<file path="src/rtl/op_quiz_pkg.sv">
// op_quiz_pkg: shared states, operator codes, segment patterns and puzzle helpers
// Segment patterns are abcdefg with a in bit 6, active-high.
package op_quiz_pkg;
  typedef enum logic [2:0] {S_IDLE, S_GEN, S_ASK, S_JUDGE, S_OVER} state_t;
  localparam logic [1:0] OP_ADD = 2'd0;
  localparam logic [1:0] OP_SUB = 2'd1;
  localparam logic [1:0] OP_MUL = 2'd2;
  localparam logic [6:0] SEG_BLANK = 7'b0000000;
  localparam logic [6:0] SEG_0 = 7'b1111110;
  localparam logic [6:0] SEG_1 = 7'b0110000;
  localparam logic [6:0] SEG_2 = 7'b1101101;
  localparam logic [6:0] SEG_3 = 7'b1111001;
  localparam logic [6:0] SEG_4 = 7'b0110011;
  localparam logic [6:0] SEG_5 = 7'b1011011;
  localparam logic [6:0] SEG_6 = 7'b1011111;
  localparam logic [6:0] SEG_7 = 7'b1110000;
  localparam logic [6:0] SEG_8 = 7'b1111111;
  localparam logic [6:0] SEG_9 = 7'b1111011;
  // Fibonacci taps 16,14,13,11 as bit positions 15,13,12,10
  localparam logic [15:0] LFSR_TAPS = 16'hB400;
  function automatic logic [3:0] dig(input logic [3:0] x);
    return x >= 4'd10 ? x - 4'd10 : x;
  endfunction
  // Single-digit operator result, mod 10; operands are always 0..9
  function automatic logic [3:0] calc(input logic [1:0] op, input logic [3:0] a, input logic [3:0] b);
    logic [4:0] s;
    logic [7:0] p;
    s = {1'b0, a} + {1'b0, b};
    p = {4'd0, a} * {4'd0, b};
    return op == OP_ADD ? (s >= 5'd10 ? 4'(s - 5'd10) : s[3:0]) :
           op == OP_SUB ? (a >= b ? a - b : a + 4'd10 - b) :
           op == OP_MUL ? 4'(p % 8'd10) : 4'd0;
  endfunction
endpackage

</file>
<file path="src/rtl/seg7_dec.sv">
// seg7_dec: 4-bit digit to abcdefg segments, 10..15 blank
// d: binary digit in; seg: active-high segments out
module seg7_dec
  import op_quiz_pkg::*;
(
  input  logic [3:0] d,
  output logic [6:0] seg
);
  always_comb begin
    case (d)
      4'd0: seg = SEG_0;
      4'd1: seg = SEG_1;
      4'd2: seg = SEG_2;
      4'd3: seg = SEG_3;
      4'd4: seg = SEG_4;
      4'd5: seg = SEG_5;
      4'd6: seg = SEG_6;
      4'd7: seg = SEG_7;
      4'd8: seg = SEG_8;
      4'd9: seg = SEG_9;
      default: seg = SEG_BLANK;
    endcase
  end
endmodule

</file>
<file path="src/rtl/op_quiz_engine.sv">
// op_quiz_engine: LFSR operator quiz with round timeout, lives and BCD score
// clk/reset: clock, async active-high reset; start/switch: async buttons;
// tick: divider pulse; num1..3 + led1..3: puzzle digits and segments;
// score_*_led: score segments; lives, round_ok, round_fail, game_over: game status.
module op_quiz_engine
  import op_quiz_pkg::*;
#(
  parameter int          N_OPS       = 3,
  parameter int          LIVES       = 3,
  parameter int          ROUND_TICKS = 8,
  parameter logic [15:0] SEED        = 16'hACE1
) (
  input  logic             clk,
  input  logic             reset,
  input  logic             start,
  input  logic [N_OPS-1:0] switch,
  input  logic             tick,
  output logic [3:0]       num1,
  output logic [3:0]       num2,
  output logic [3:0]       num3,
  output logic [6:0]       led1,
  output logic [6:0]       led2,
  output logic [6:0]       led3,
  output logic [6:0]       score_tens_led,
  output logic [6:0]       score_ones_led,
  output logic [2:0]       lives,
  output logic             round_ok,
  output logic             round_fail,
  output logic             game_over
);
  state_t state, next;
  logic st_s1, st_s2, st_prev, start_edge;
  logic [N_OPS-1:0] sw_s1, sw_s2, sw_prev, sw_edge, ans, hit;
  logic [15:0] lfsr;
  logic [7:0] timer;
  logic [3:0] tens, ones, g1, g2, g3;
  logic [1:0] gop;
  logic [6:0] s1, s2, s3;
  logic correct, timeout, show;
  always_ff @(posedge clk or posedge reset) begin
    if (reset) begin
      {st_s1, st_s2, st_prev} <= '0;
      sw_s1 <= '0;
      sw_s2 <= '0;
      sw_prev <= '0;
    end else begin
      st_s1 <= start;
      st_s2 <= st_s1;
      st_prev <= st_s2;
      sw_s1 <= switch;
      sw_s2 <= sw_s1;
      sw_prev <= sw_s2;
    end
  end
  assign start_edge = st_s2 & ~st_prev;
  assign sw_edge = sw_s2 & ~sw_prev;
  assign g1 = dig(lfsr[3:0]);
  assign g2 = dig(lfsr[7:4]);
  assign gop = 2'(int'(lfsr[9:8]) % N_OPS);
  assign g3 = calc(gop, g1, g2);
  // Any operator reproducing num3 is accepted, not just the generating one
  always_comb begin
    hit = '0;
    for (int i = 0; i < N_OPS; i++) hit[i] = calc(2'(i), num1, num2) == num3;
  end
  assign correct = $onehot(ans) && |(ans & hit);
  assign timeout = tick && timer == 8'd1;
  always_ff @(posedge clk or posedge reset) begin
    if (reset) state <= S_IDLE;
    else state <= next;
  end
  always_comb begin
    next = state;
    case (state)
      S_IDLE:  next = start_edge ? S_GEN : S_IDLE;
      S_GEN:   next = S_ASK;
      S_ASK:   next = (|sw_edge || timeout) ? S_JUDGE : S_ASK;
      S_JUDGE: next = (!correct && lives == 3'd1) ? S_OVER : S_GEN;
      S_OVER:  next = start_edge ? S_GEN : S_OVER;
      default: next = S_IDLE;
    endcase
  end
  always_ff @(posedge clk or posedge reset) begin
    if (reset) begin
      lfsr <= SEED;
      {num1, num2, num3} <= '0;
      timer <= '0;
      tens <= '0;
      ones <= '0;
      lives <= 3'(LIVES);
      ans <= '0;
      round_ok <= 1'b0;
      round_fail <= 1'b0;
    end else begin
      lfsr <= {lfsr[14:0], ^(lfsr & LFSR_TAPS)};
      round_ok <= state == S_JUDGE && correct;
      round_fail <= state == S_JUDGE && !correct;
      if ((state == S_IDLE || state == S_OVER) && start_edge) begin
        tens <= '0;
        ones <= '0;
        lives <= 3'(LIVES);
      end
      if (state == S_GEN) begin
        num1 <= g1;
        num2 <= g2;
        num3 <= g3;
        timer <= 8'(ROUND_TICKS);
      end
      // A timeout leaves ans at zero, which judges as wrong
      if (state == S_ASK) begin
        ans <= sw_edge;
        if (tick && timer != 8'd0) timer <= timer - 8'd1;
      end
      if (state == S_JUDGE && correct && !(tens == 4'd9 && ones == 4'd9)) begin
        ones <= ones == 4'd9 ? 4'd0 : ones + 4'd1;
        if (ones == 4'd9) tens <= tens + 4'd1;
      end
      if (state == S_JUDGE && !correct) lives <= lives - 3'd1;
    end
  end
  assign game_over = state == S_OVER;
  assign show = state == S_GEN || state == S_ASK || state == S_JUDGE;
  seg7_dec u_d1 (.d(num1), .seg(s1));
  seg7_dec u_d2 (.d(num2), .seg(s2));
  seg7_dec u_d3 (.d(num3), .seg(s3));
  seg7_dec u_st (.d(tens), .seg(score_tens_led));
  seg7_dec u_so (.d(ones), .seg(score_ones_led));
  assign led1 = show ? s1 : SEG_BLANK;
  assign led2 = show ? s2 : SEG_BLANK;
  assign led3 = show ? s3 : SEG_BLANK;
endmodule

</file>
<file path="config.mk">
export PLATFORM = ihp-sg13g2
export DESIGN_NAME = op_quiz_engine
export DESIGN_NICKNAME = d
export VERILOG_FILES = /design/src/rtl/op_quiz_pkg.sv /design/src/rtl/seg7_dec.sv /design/src/rtl/op_quiz_engine.sv
export SDC_FILE = /design/constraint.sdc
export NUM_CORES = 1
export LEC_CHECK = 0
export BUFFER_PORTS_ARGS = -buffer_cell sg13g2_buf_2
export CORE_MARGIN = 20
export CORE_UTILIZATION = 25
export CTS_CLUSTER_DIAMETER = 200
export DETAILED_ROUTE_END_ITERATION = 10
export MAX_ROUTING_LAYER = Metal4
export PLACE_DENSITY = 0.35
export RECOVER_POWER = 25
export SLEW_MARGIN = 20
export SYNTH_ARGS = -nofsm -noshare
export SYNTH_HDL_FRONTEND = slang
export SYNTH_HIERARCHICAL = 1
export SYNTH_SLANG_ARGS = --single-unit
</file>
<file path="constraint.sdc">
create_clock -name clk -period 6.55 [get_ports clk]
set_input_delay 1.965 -clock clk [delete_from_list [all_inputs] [get_ports clk]]
set_output_delay 1.965 -clock clk [all_outputs]
set_load 0.01 [all_outputs]
</file>
==> flow_summary.toml, run 1 <==
[sta]
finalHoldViolations = 0
fanout_violations = 1
timing.final.crit_share_pct = 57.96
fmaxAchievable_ghz = 0.2634
period_needed_ns = 3.796
fin_hold_ws_ns = 0.1938
slew_headroom_pct = 77.32
final_slew_viol_count = 0
fin_tns_setup_ns = 0
timing_worst_slew_pin_value_ns = 0.5686
clock-skew-final_ns = 0.01233
rsz0062_at_grt = "false"
setup_viol = 0

[drt]
routed_wire_length_per_instance_um = 27.78
post_drt_via_cell_ratio = 6.414
detail_route.iter0.violations = 298
drcViolationCount = 0
total_wirelength_of_the_detailed_routed_design_um = 30650
via_count = 7075
detail-route-antenna-nets = 0
detail_route.first_pass.iterations = 4

[yosys]
synthXorXnorAreaFrac_pct = 5.050
yosys_most_used_dff = "dfrbpq_1"
synth_area_leader_cell = "dfrbpq_1"
yosys_warnings = 8
netlist_area_um2 = 12930
combinational_family_with_the_most_area_after_synthesis = "simple AND/OR/NAND/NOR gates"
avgSynthCellArea_um2 = 12.72
synth.top_cells.by_area = "dfrbpq_1, o21ai_1, nand2_1, a21oi_1, nor2_1"
yosys.area.top_type_share_pct = 25.38
synth_top_cells_by_count = "nand2_1, o21ai_1, nor2_1, dfrbpq_1, a21oi_1"
synth_fp_nets = 1024
synth-compound-area-share_pct = 22.74
yosys_reg_bits = 67
yosysMostFrequentCell = "nand2_1"
netlist-cell-type-count = 41
synth_mux_area_share_pct = 3.718
syn-instance-count = 1017
synth_simple_gate_area_share_pct = 32.73
yosysSeqAreaShare_pct = 25.38

[grt]
grt_pass1_vias = 7384
grt_pass1_wl_um = 48440
grt_antenna_before_repair = 0
track_usage_pct = 7.803
grt_remaining_overflow = 0
largest_net_degree_at_the_start_of_global_routing = 17

[worst_setup_path]
worst-r2r-cell-count = 18
worstSetupStartpointType = "register"
critPathKind = "reg -> reg"
setup.worst_path.end_class = "register"
critical_path_arrival_ns = 3.98
setup.reg_to_reg.worst_slack_ns = 2.75
crit-reg2reg-capture = "lives[1]"
path_delay_family = "compound AO/OA/AOI/OAI gates"
path_cells = "buf_1 > buf_1 > buf_1 > nand2b_2 > o21ai_1 > a21o_1 > a221oi_1 > a221oi_1 > and3_1 > buf_1 > o21ai_1 > a221oi_1 > a21oi_1 > a221oi_1 > mux2_1 > nand4_1 > a221oi_1 > a21o_1"
critPathMaxFanout = 8
r2r_start = "num2[2]"
crit_path_max_incr_delay_ns = 0.49
critPathSlowestCell = "nand4_1"
worstSetupPathDepth = 18
timing.critical_path.mode_cell = "a221oi_1"
cp_num_buf_inv = 4
critPathRequiredTime_ns = 6.74

[power]
power_report.internal_total_uw = 1572
p_sw_uw = 1035
power.share.switching_pct = 39.66
clock_power_share_pct = 20.2
seq_power_share_pct = 27.0
power.density_cell_area_nw_per_um2 = 189.1
comb_power_share_pct = 52.9
ir_worst_vdd_mv = 2.389
cellLeakagePower_uw = 2.343

[status]
status = "complete, but fails checks"
violations_in_the_final_reports = "max-fanout violations"

[final_layout]
layout-drive-gt1-share_pct = 9.791
antenna-diode-count = 0
layoutNonFillerInstCount = 1103
layout.nets = 1099
fillerInstances = 3597
area_delta_synth_final_pct = 6.677

[die]
die_width_um = 267.5
die_area_um2 = 71540
nWellTaps = 0
floorplan.core_area_um2 = 50630
start_util_pct = 25.55
chipHeight_um = 267.5
floorplan.io_pins = 60
core.rowCount = 59

[min_path]
worst_hold_path.num_cells = 0
startpoint_of_the_lowest_slack_hold_path = "sw_s1[0]"
worstHoldEndpoint = "sw_s2[0]"
worstHoldPathType = "reg -> reg"

[clock_network]
tritoncts_clock_tree = "done"
htree_num_levels = 4
cts_made_buffers = 17
clock_sinks = 67
cts_post_setup_buffers_inserted = 0
ctsRootBufferMaster = "buf_8"
ctsHoldBuffers = 0
post_cts.resized_instances = 0
clkLatencyLatePin_ns = 0.30
clock_path_buffers = 2
cts.clk_slew.worst_paths_ns = 0.03

[placement]
place.port_buffers = 59
gp_congestion = 0.5957
dpl.cell_count = 1073
dp_hpwl_um = 24530

[run]
timing.max_cap.violations = 0
## cell type report
class | instances | area, um2 | area share [%]
clock buffer | 17 | 749.3 | 5.431
clock inverter | 13 | 70.76 | 0.5128
inverter | 46 | 250.4 | 1.815
multi-input combinational | 818 | 8310 | 60.22
sequential | 67 | 3282 | 23.79
timing repair buffer | 142 | 1136 | 8.231
## cells by family (layout without fill, tap and decap cells)
group | Yosys count | count (layout)
compound gates | 277 | 277
xor+xnor | 45 | 45
mux | 25 | 25
flops | 67 | 67
buf+inv | 132 | 218
simple gates | 471 | 471
## worst max path at each step
stage          startpoint       end
2_1_floorplan       reset    ans[0]
3_3_place_gp      num2[2]   ones[1]
5_1_grt           num2[2]  lives[1]
3_5_place_dp      num2[2]   ones[3]
4_1_cts           num2[2]   ones[1]
6_report          num2[2]  lives[1]
## registers in the layout, indices dropped and copies added (netlist names)
| register | flops |
|---|---|
| ans | 3 |
| tens | 4 |
| num1 | 4 |
| num3 | 4 |
| lives | 3 |
| st_s1 | 1 |
| num2 | 4 |
| sw_prev | 3 |
| round_ok | 1 |
| round_fail | 1 |
| lfsr | 16 |
| st_s2 | 1 |
| ones | 4 |
| sw_s1 | 3 |
| st_prev | 1 |
| state | 3 |
| sw_s2 | 3 |
| timer | 8 |
## layer usage
metal	wire (um)	global-route usage [%]	part of all wire (%)
Metal3	13430	9.168	44
Metal5	0	-	0
Metal4	373	0	1.2
Metal2	16840	13.87	55
## power groups by stage
stage | Clock [uW] | Sequential, uW | Combinational, uW
after global placement | 0 | 710 | 1420
after global routing | 556 | 715 | 1560
final | 527 | 703 | 1380
after CTS | 538 | 706 | 1410
after floorplan | 0 | 712 | 1100
after detailed placement | 0 | 710 | 1400
## layout by cell type (no fill, tap or decap), drive strengths merged, types with 38 or more instances in the layout
| cell | netlist | routed |
|---|---|---|
| nand2 | 112 | 112 |
| a21oi | 73 | 73 |
| nor2 | 83 | 83 |
| buf | 86 | 159 |
| and2 | 55 | 55 |
| o21ai | 102 | 102 |
| nand3 | 38 | 38 |
| a221oi | 38 | 38 |
| dfrbpq | 67 | 67 |
| inv | 46 | 59 |
## metrics by stage
step / power, uW / utilization, % / setup slack [ns] / instance area (um2)
floorplan: 1810 / - / 3.206 / 12930
global placement: 2132 / 25.64 / 2.783 / 12980
detailed placement: 2111 / 25.64 / 2.731 / 12980
CTS: 2651 / 27.25 / 2.755 / 13800
global route: 2828 / 27.25 / 2.297 / 13800
finish: 2610 / 27.25 / 2.754 / 13800
Power figures use the tool's default switching activity.
==> run 2, diff against run 1 <==
Clock period 6.55 ns to 3.7 ns, I/O delays scaled along.
==> run 2 against run 1 <==
Against the previous run:
- first-iteration DRC count grew 12%
- non-clock buffer count grew 12
- the flow still finishes with violations (max-fanout violations)
- sequential cell count is the same
==> flow_summary.toml, run 2 (same netlist as run 1, synthesis figures left out) <==
[status]
status = "complete, but fails checks"
violations_in_the_final_reports = "max-fanout violations"

[sta]
final_slew_viol_count = 0
fmaxAchievable_ghz = 0.2987
fanout_violations = 1
fin_hold_ws_ns = 0.1912
clock-skew-final_ns = 0.01029
timing.final.crit_share_pct = 90.47
fin_tns_setup_ns = 0
period_needed_ns = 3.348
finalHoldViolations = 0
rsz0062_at_grt = "false"
timing_worst_slew_pin_value_ns = 0.5270
slew_headroom_pct = 78.98
setup_viol = 0

[worst_setup_path]
r2r_start = "num1[2]"
crit-reg2reg-capture = "tens[0]"
worst-r2r-cell-count = 17
critPathSlowestCell = "nand4_1"
worstSetupStartpointType = "register"
critPathKind = "reg -> reg"
setup.reg_to_reg.worst_slack_ns = 0.35
critPathRequiredTime_ns = 3.88
critPathMaxFanout = 8
setup.worst_path.end_class = "register"
critical_path_arrival_ns = 3.53
crit_path_max_incr_delay_ns = 0.30
path_cells = "buf_1 > buf_1 > nand2b_2 > o21ai_1 > a21o_1 > a221oi_1 > a221oi_1 > and3_1 > buf_1 > nor3_2 > a221oi_1 > nand4_1 > and4_1 > or3_1 > o21ai_1 > nand2b_2 > mux2_1"

[drt]
via_count = 7149
routed_wire_length_per_instance_um = 27.38
post_drt_via_cell_ratio = 6.412
drcViolationCount = 0
total_wirelength_of_the_detailed_routed_design_um = 30530
detail_route.first_pass.iterations = 4
detail_route.iter0.violations = 334
detail-route-antenna-nets = 0

[min_path]
worst_hold_path.num_cells = 0
startpoint_of_the_lowest_slack_hold_path = "sw_s1[2]"
worstHoldEndpoint = "sw_s2[2]"
worstHoldPathType = "reg -> reg"

[placement]
place.port_buffers = 59
dp_hpwl_um = 24590
gp_congestion = 0.5958

[clock_network]
cts.clk_slew.worst_paths_ns = 0.03
clock_sinks = 67
clkLatencyLatePin_ns = 0.30
post_cts.resized_instances = 0
clock_path_buffers = 2
tritoncts_clock_tree = "done"
cts_made_buffers = 17
ctsRootBufferMaster = "buf_8"
htree_num_levels = 4

[final_layout]
regMostFlops = "lfsr"
layout.nets = 1111
area_delta_synth_final_pct = 7.421
layout-drive-gt1-share_pct = 10.13
largest_reg_flops = 16
antenna-diode-count = 0
final_cell_mix = "nand2_1, o21ai_1, buf_1, nor2_1, dfrbpq_1"
largest_registers = "lfsr: 16 flops, timer: 8 flops"
most_common_cell_after_layout_fill_and_taps_aside = "nand2_1"
final_core_util_pct = 27.44

[grt]
grt_remaining_overflow = 0
grt_pass1_vias = 7302
track_usage_pct = 7.688
largest_net_degree_at_the_start_of_global_routing = 17
grt_antenna_before_repair = 0
grt_pass1_wl_um = 47760

[die]
die_width_um = 267.5
die_area_um2 = 71540
core.rowCount = 59
chipHeight_um = 267.5
floorplan.core_area_um2 = 50630
nWellTaps = 0
floorplan.io_pins = 60
start_util_pct = 25.55

[power]
ir_worst_vdd_mv = 5.615
power_uw = 4642
power.density_cell_area_nw_per_um2 = 334.1
cellLeakagePower_uw = 2.337

[run]
timing.max_cap.violations = 0
-- run 2: cell count changes in the layout (fill, tap and decap cells not counted) --
cell	previous run	this run
buf_1	84	91
buf_2	58	63
-- run 2: how the worst max path moves through the flow --
stage                 start  depth (start not counted)  endpoint
floorplan           num2[3]                         19  lives[1]
global placement    num2[2]                         18  lives[1]
detailed placement  num1[1]                         16  lives[1]
CTS                 num1[1]                         16  lives[1]
global route        num2[2]                         20   ones[1]
finish              num1[2]                         17   tens[0]
-- run 2: layout make-up --
type,count,area (um2)
clock inverter,13,70.76
fill,3586,36740
sequential,67,3282
clock buffer,17,749.3
timing repair buffer,154,1232
inverter,46,250.4
multi-input combinational,818,8310
-- run 2: critical path: cells and delay by family (launching register included) --
kind / cells / cell delay, ns
flops: 1 / 0.27
buf+inv: 3 / 0.55
mux: 1 / 0.16
compound gates: 6 / 1.00
simple gates: 7 / 1.24
-- run 2: where the power goes --
| group | total [uW] | internal (uW) | switching (uW) |
|---|---|---|---|
| sequential | 1260 | 1140 | 111 |
| combinational | 2450 | 998 | 1450 |
| clock | 938 | 657 | 279 |
-- run 2: metrics by stage --
| step | setup WS [ns] | instance area (um2) | std cells |
|---|---|---|---|
| after detailed placement | 0.2816 | 13020 | 1078 |
| after CTS | 0.2726 | 13840 | 1108 |
| after floorplan | 1.041 | 12930 | 1017 |
| after global routing | 0.006525 | 13890 | 1115 |
| after global placement | 0.2607 | 13020 | 1078 |
| final | 0.3524 | 13890 | 1115 |
-- run 2: repair_timing --
| item | in CTS | in global routing |
|---|---|---|
| endpoints found under the setup margin | 0 | 6 |
| hold buffers | 0 | 0 |
| setup buffers | 0 | 7 |
-- run 2: per-layer routing --
metal / track usage, % / routed length (um) / vias to the layer above
Metal5: - / 0 / -
Metal4: 0 / 409 / 0
Metal3: 8.872 / 13250 / 85
Metal2: 13.87 / 16870 / 3280
Metal1: - / - / 3784
==> run 3, diff against run 2 <==
Settings changed: PLACE_DENSITY 0.35 to not set.
==> run 3 against run 2 <==
Against the previous run:
- the run still ends with max-fanout violations unresolved
- non-clock buffer count fell by 13
- maximum frequency hardly changed
- die area is the same
- first-iteration DRC count rose by 31%
- hold slack improved by 0.0012 ns
- via count increased by 3.1%
- largest power group unchanged
- global-route usage shrank 0.92 points
- final cell count is 1.2% lower
- combinational power barely moved
- critical path depth down 2
- wire length is 12% lower
==> flow_summary.toml, run 3 (same netlist as run 1, synthesis figures left out) <==
[die]
chipHeight_um = 267.5
nWellTaps = 0
start_util_pct = 25.55
die_area_um2 = 71540
core.rowCount = 59
floorplan.core_area_um2 = 50630
floorplan.io_pins = 60
die_width_um = 267.5

[placement]
place.port_buffers = 59
gp_congestion = 0.6022
dp_hpwl_um = 21610
postPlaceCellArea_um2 = 12970

[drt]
routed_wire_length_per_instance_um = 24.47
total_wirelength_of_the_detailed_routed_design_um = 26970
drcViolationCount = 0
detail_route.first_pass.iterations = 5
detail_route.iter0.violations = 439
post_drt_via_cell_ratio = 6.691
via_count = 7373
detail-route-antenna-nets = 0

[power]
cellLeakagePower_uw = 2.359
ir_worst_vdd_mv = 7.158
power.density_cell_area_nw_per_um2 = 333.4

[clock_network]
post_cts.resized_instances = 0
ctsRootBufferMaster = "buf_8"
clkLatencyLatePin_ns = 0.29
ctsHoldBuffers = 0
cts_post_setup_buffers_inserted = 0
clock_sinks = 67
clock_path_buffers = 2
cts.clk_slew.worst_paths_ns = 0.03
tritoncts_clock_tree = "done"
cts_made_buffers = 17
htree_num_levels = 4

[sta]
period_needed_ns = 3.346
finalHoldViolations = 0
final_slew_viol_count = 0
timing_worst_slew_pin_value_ns = 0.5432
fin_tns_setup_ns = 0
rsz0062_at_grt = "false"
clock-skew-final_ns = 0.004393
setup_viol = 0
timing.final.crit_share_pct = 90.44
fmaxAchievable_ghz = 0.2988
fanout_violations = 1
slew_headroom_pct = 78.34

[final_layout]
regMostFlops = "lfsr"
area_delta_synth_final_pct = 6.649
antenna-diode-count = 0
stdcell_area_um2 = 13790
layout.nets = 1098
final_cell_mix = "nand2_1, o21ai_1, buf_1, nor2_1, dfrbpq_1"
largest_reg_flops = 16
largest_registers = "lfsr: 16 flops, timer: 8 flops"
most_common_cell_after_layout_fill_and_taps_aside = "nand2_1"
layout-drive-gt1-share_pct = 9.982

[status]
violations_in_the_final_reports = "max-fanout violations"
status = "complete, but fails checks"

[worst_setup_path]
r2r_start = "num2[2]"
worstSetupPathDepth = 15
path_cells = "buf_2 > nand2_1 > a221oi_1 > a21o_2 > a21oi_2 > o21ai_1 > xor2_1 > nand4_1 > a221oi_1 > nor3_1 > and4_1 > or3_1 > o21ai_1 > nand2b_2 > mux2_1"
cp_num_buf_inv = 1
critPathKind = "reg -> reg"
critPathRequiredTime_ns = 3.87
crit_path_max_incr_delay_ns = 0.36
critPathSlowestCell = "o21ai_1"
setup.worst_path.end_class = "register"
crit_end = "tens[0]"
worst-r2r-cell-count = 15
critical_path_arrival_ns = 3.52
crit-reg2reg-capture = "tens[0]"
path_delay_family = "compound AO/OA/AOI/OAI gates"
startpoint = "num2[2]"
critPathMaxFanout = 8
setup.reg_to_reg.worst_slack_ns = 0.35
worstSetupStartpointType = "register"

[grt]
grt_pass1_wl_um = 43470
grt_pass1_vias = 7026
track_usage_pct = 6.771
grt_antenna_before_repair = 0
grt_remaining_overflow = 0
largest_net_degree_at_the_start_of_global_routing = 17

[run]
timing.max_cap.violations = 0

[min_path]
worstHoldPathType = "reg -> reg"
run 3: layout make-up:
class | instances | area [um2]
repair buffers | 141 | 1132
clock inverters | 13 | 70.76
flip-flops and latches | 67 | 3282
fillers | 3514 | 36840
multi-input cells | 818 | 8310
clock buffers | 17 | 749.3
inverters | 46 | 250.4
run 3: worst min path at each step:
stage | endpoint | slack [ns] | startpoint | cells after the start
final | st_s2 | 0.19 | st_s1 | 0
after CTS | sw_s2[2] | 0.19 | sw_s1[2] | 0
after global routing | sw_s2[2] | 0.20 | sw_s1[2] | 0
after global placement | sw_s2[1] | 0.19 | sw_s1[1] | 0
after detailed placement | sw_s2[2] | 0.18 | sw_s1[2] | 0
after floorplan | st_s2 | 0.18 | st_s1 | 0
run 3: report_power, final:
| part | internal, uW | switching, uW | total, uW |
|---|---|---|---|
| logic | 990 | 1440 | 2430 |
| clock network | 656 | 262 | 920 |
| registers | 1150 | 104 | 1250 |
run 3: per-stage QoR:
stage	std cells	power, uW	utilization, %	hold slack, ns	setup slack [ns]
after floorplan	1017	3204	-	0.1836	1.041
after global placement	1072	3646	25.62	0.1853	0.4693
after detailed placement	1072	3681	25.62	0.1842	0.4137
after CTS	1102	4621	27.24	0.1925	0.3949
after global routing	1102	4931	27.24	0.1972	0.1269
final	1102	4599	27.24	0.1924	0.3535
run 3: routing by layer:
| layer | global-route usage [%] | share of wire, % | vias to the layer above | wire (um) |
|---|---|---|---|---|
| Metal1 | - | - | 3761 | - |
| Metal2 | 12.73 | 54 | 3370 | 14540 |
| Metal3 | 7.253 | 42 | 242 | 11240 |
| Metal4 | 0.1978 | 4.4 | 0 | 1195 |
| Metal5 | - | 0 | - | 0 |
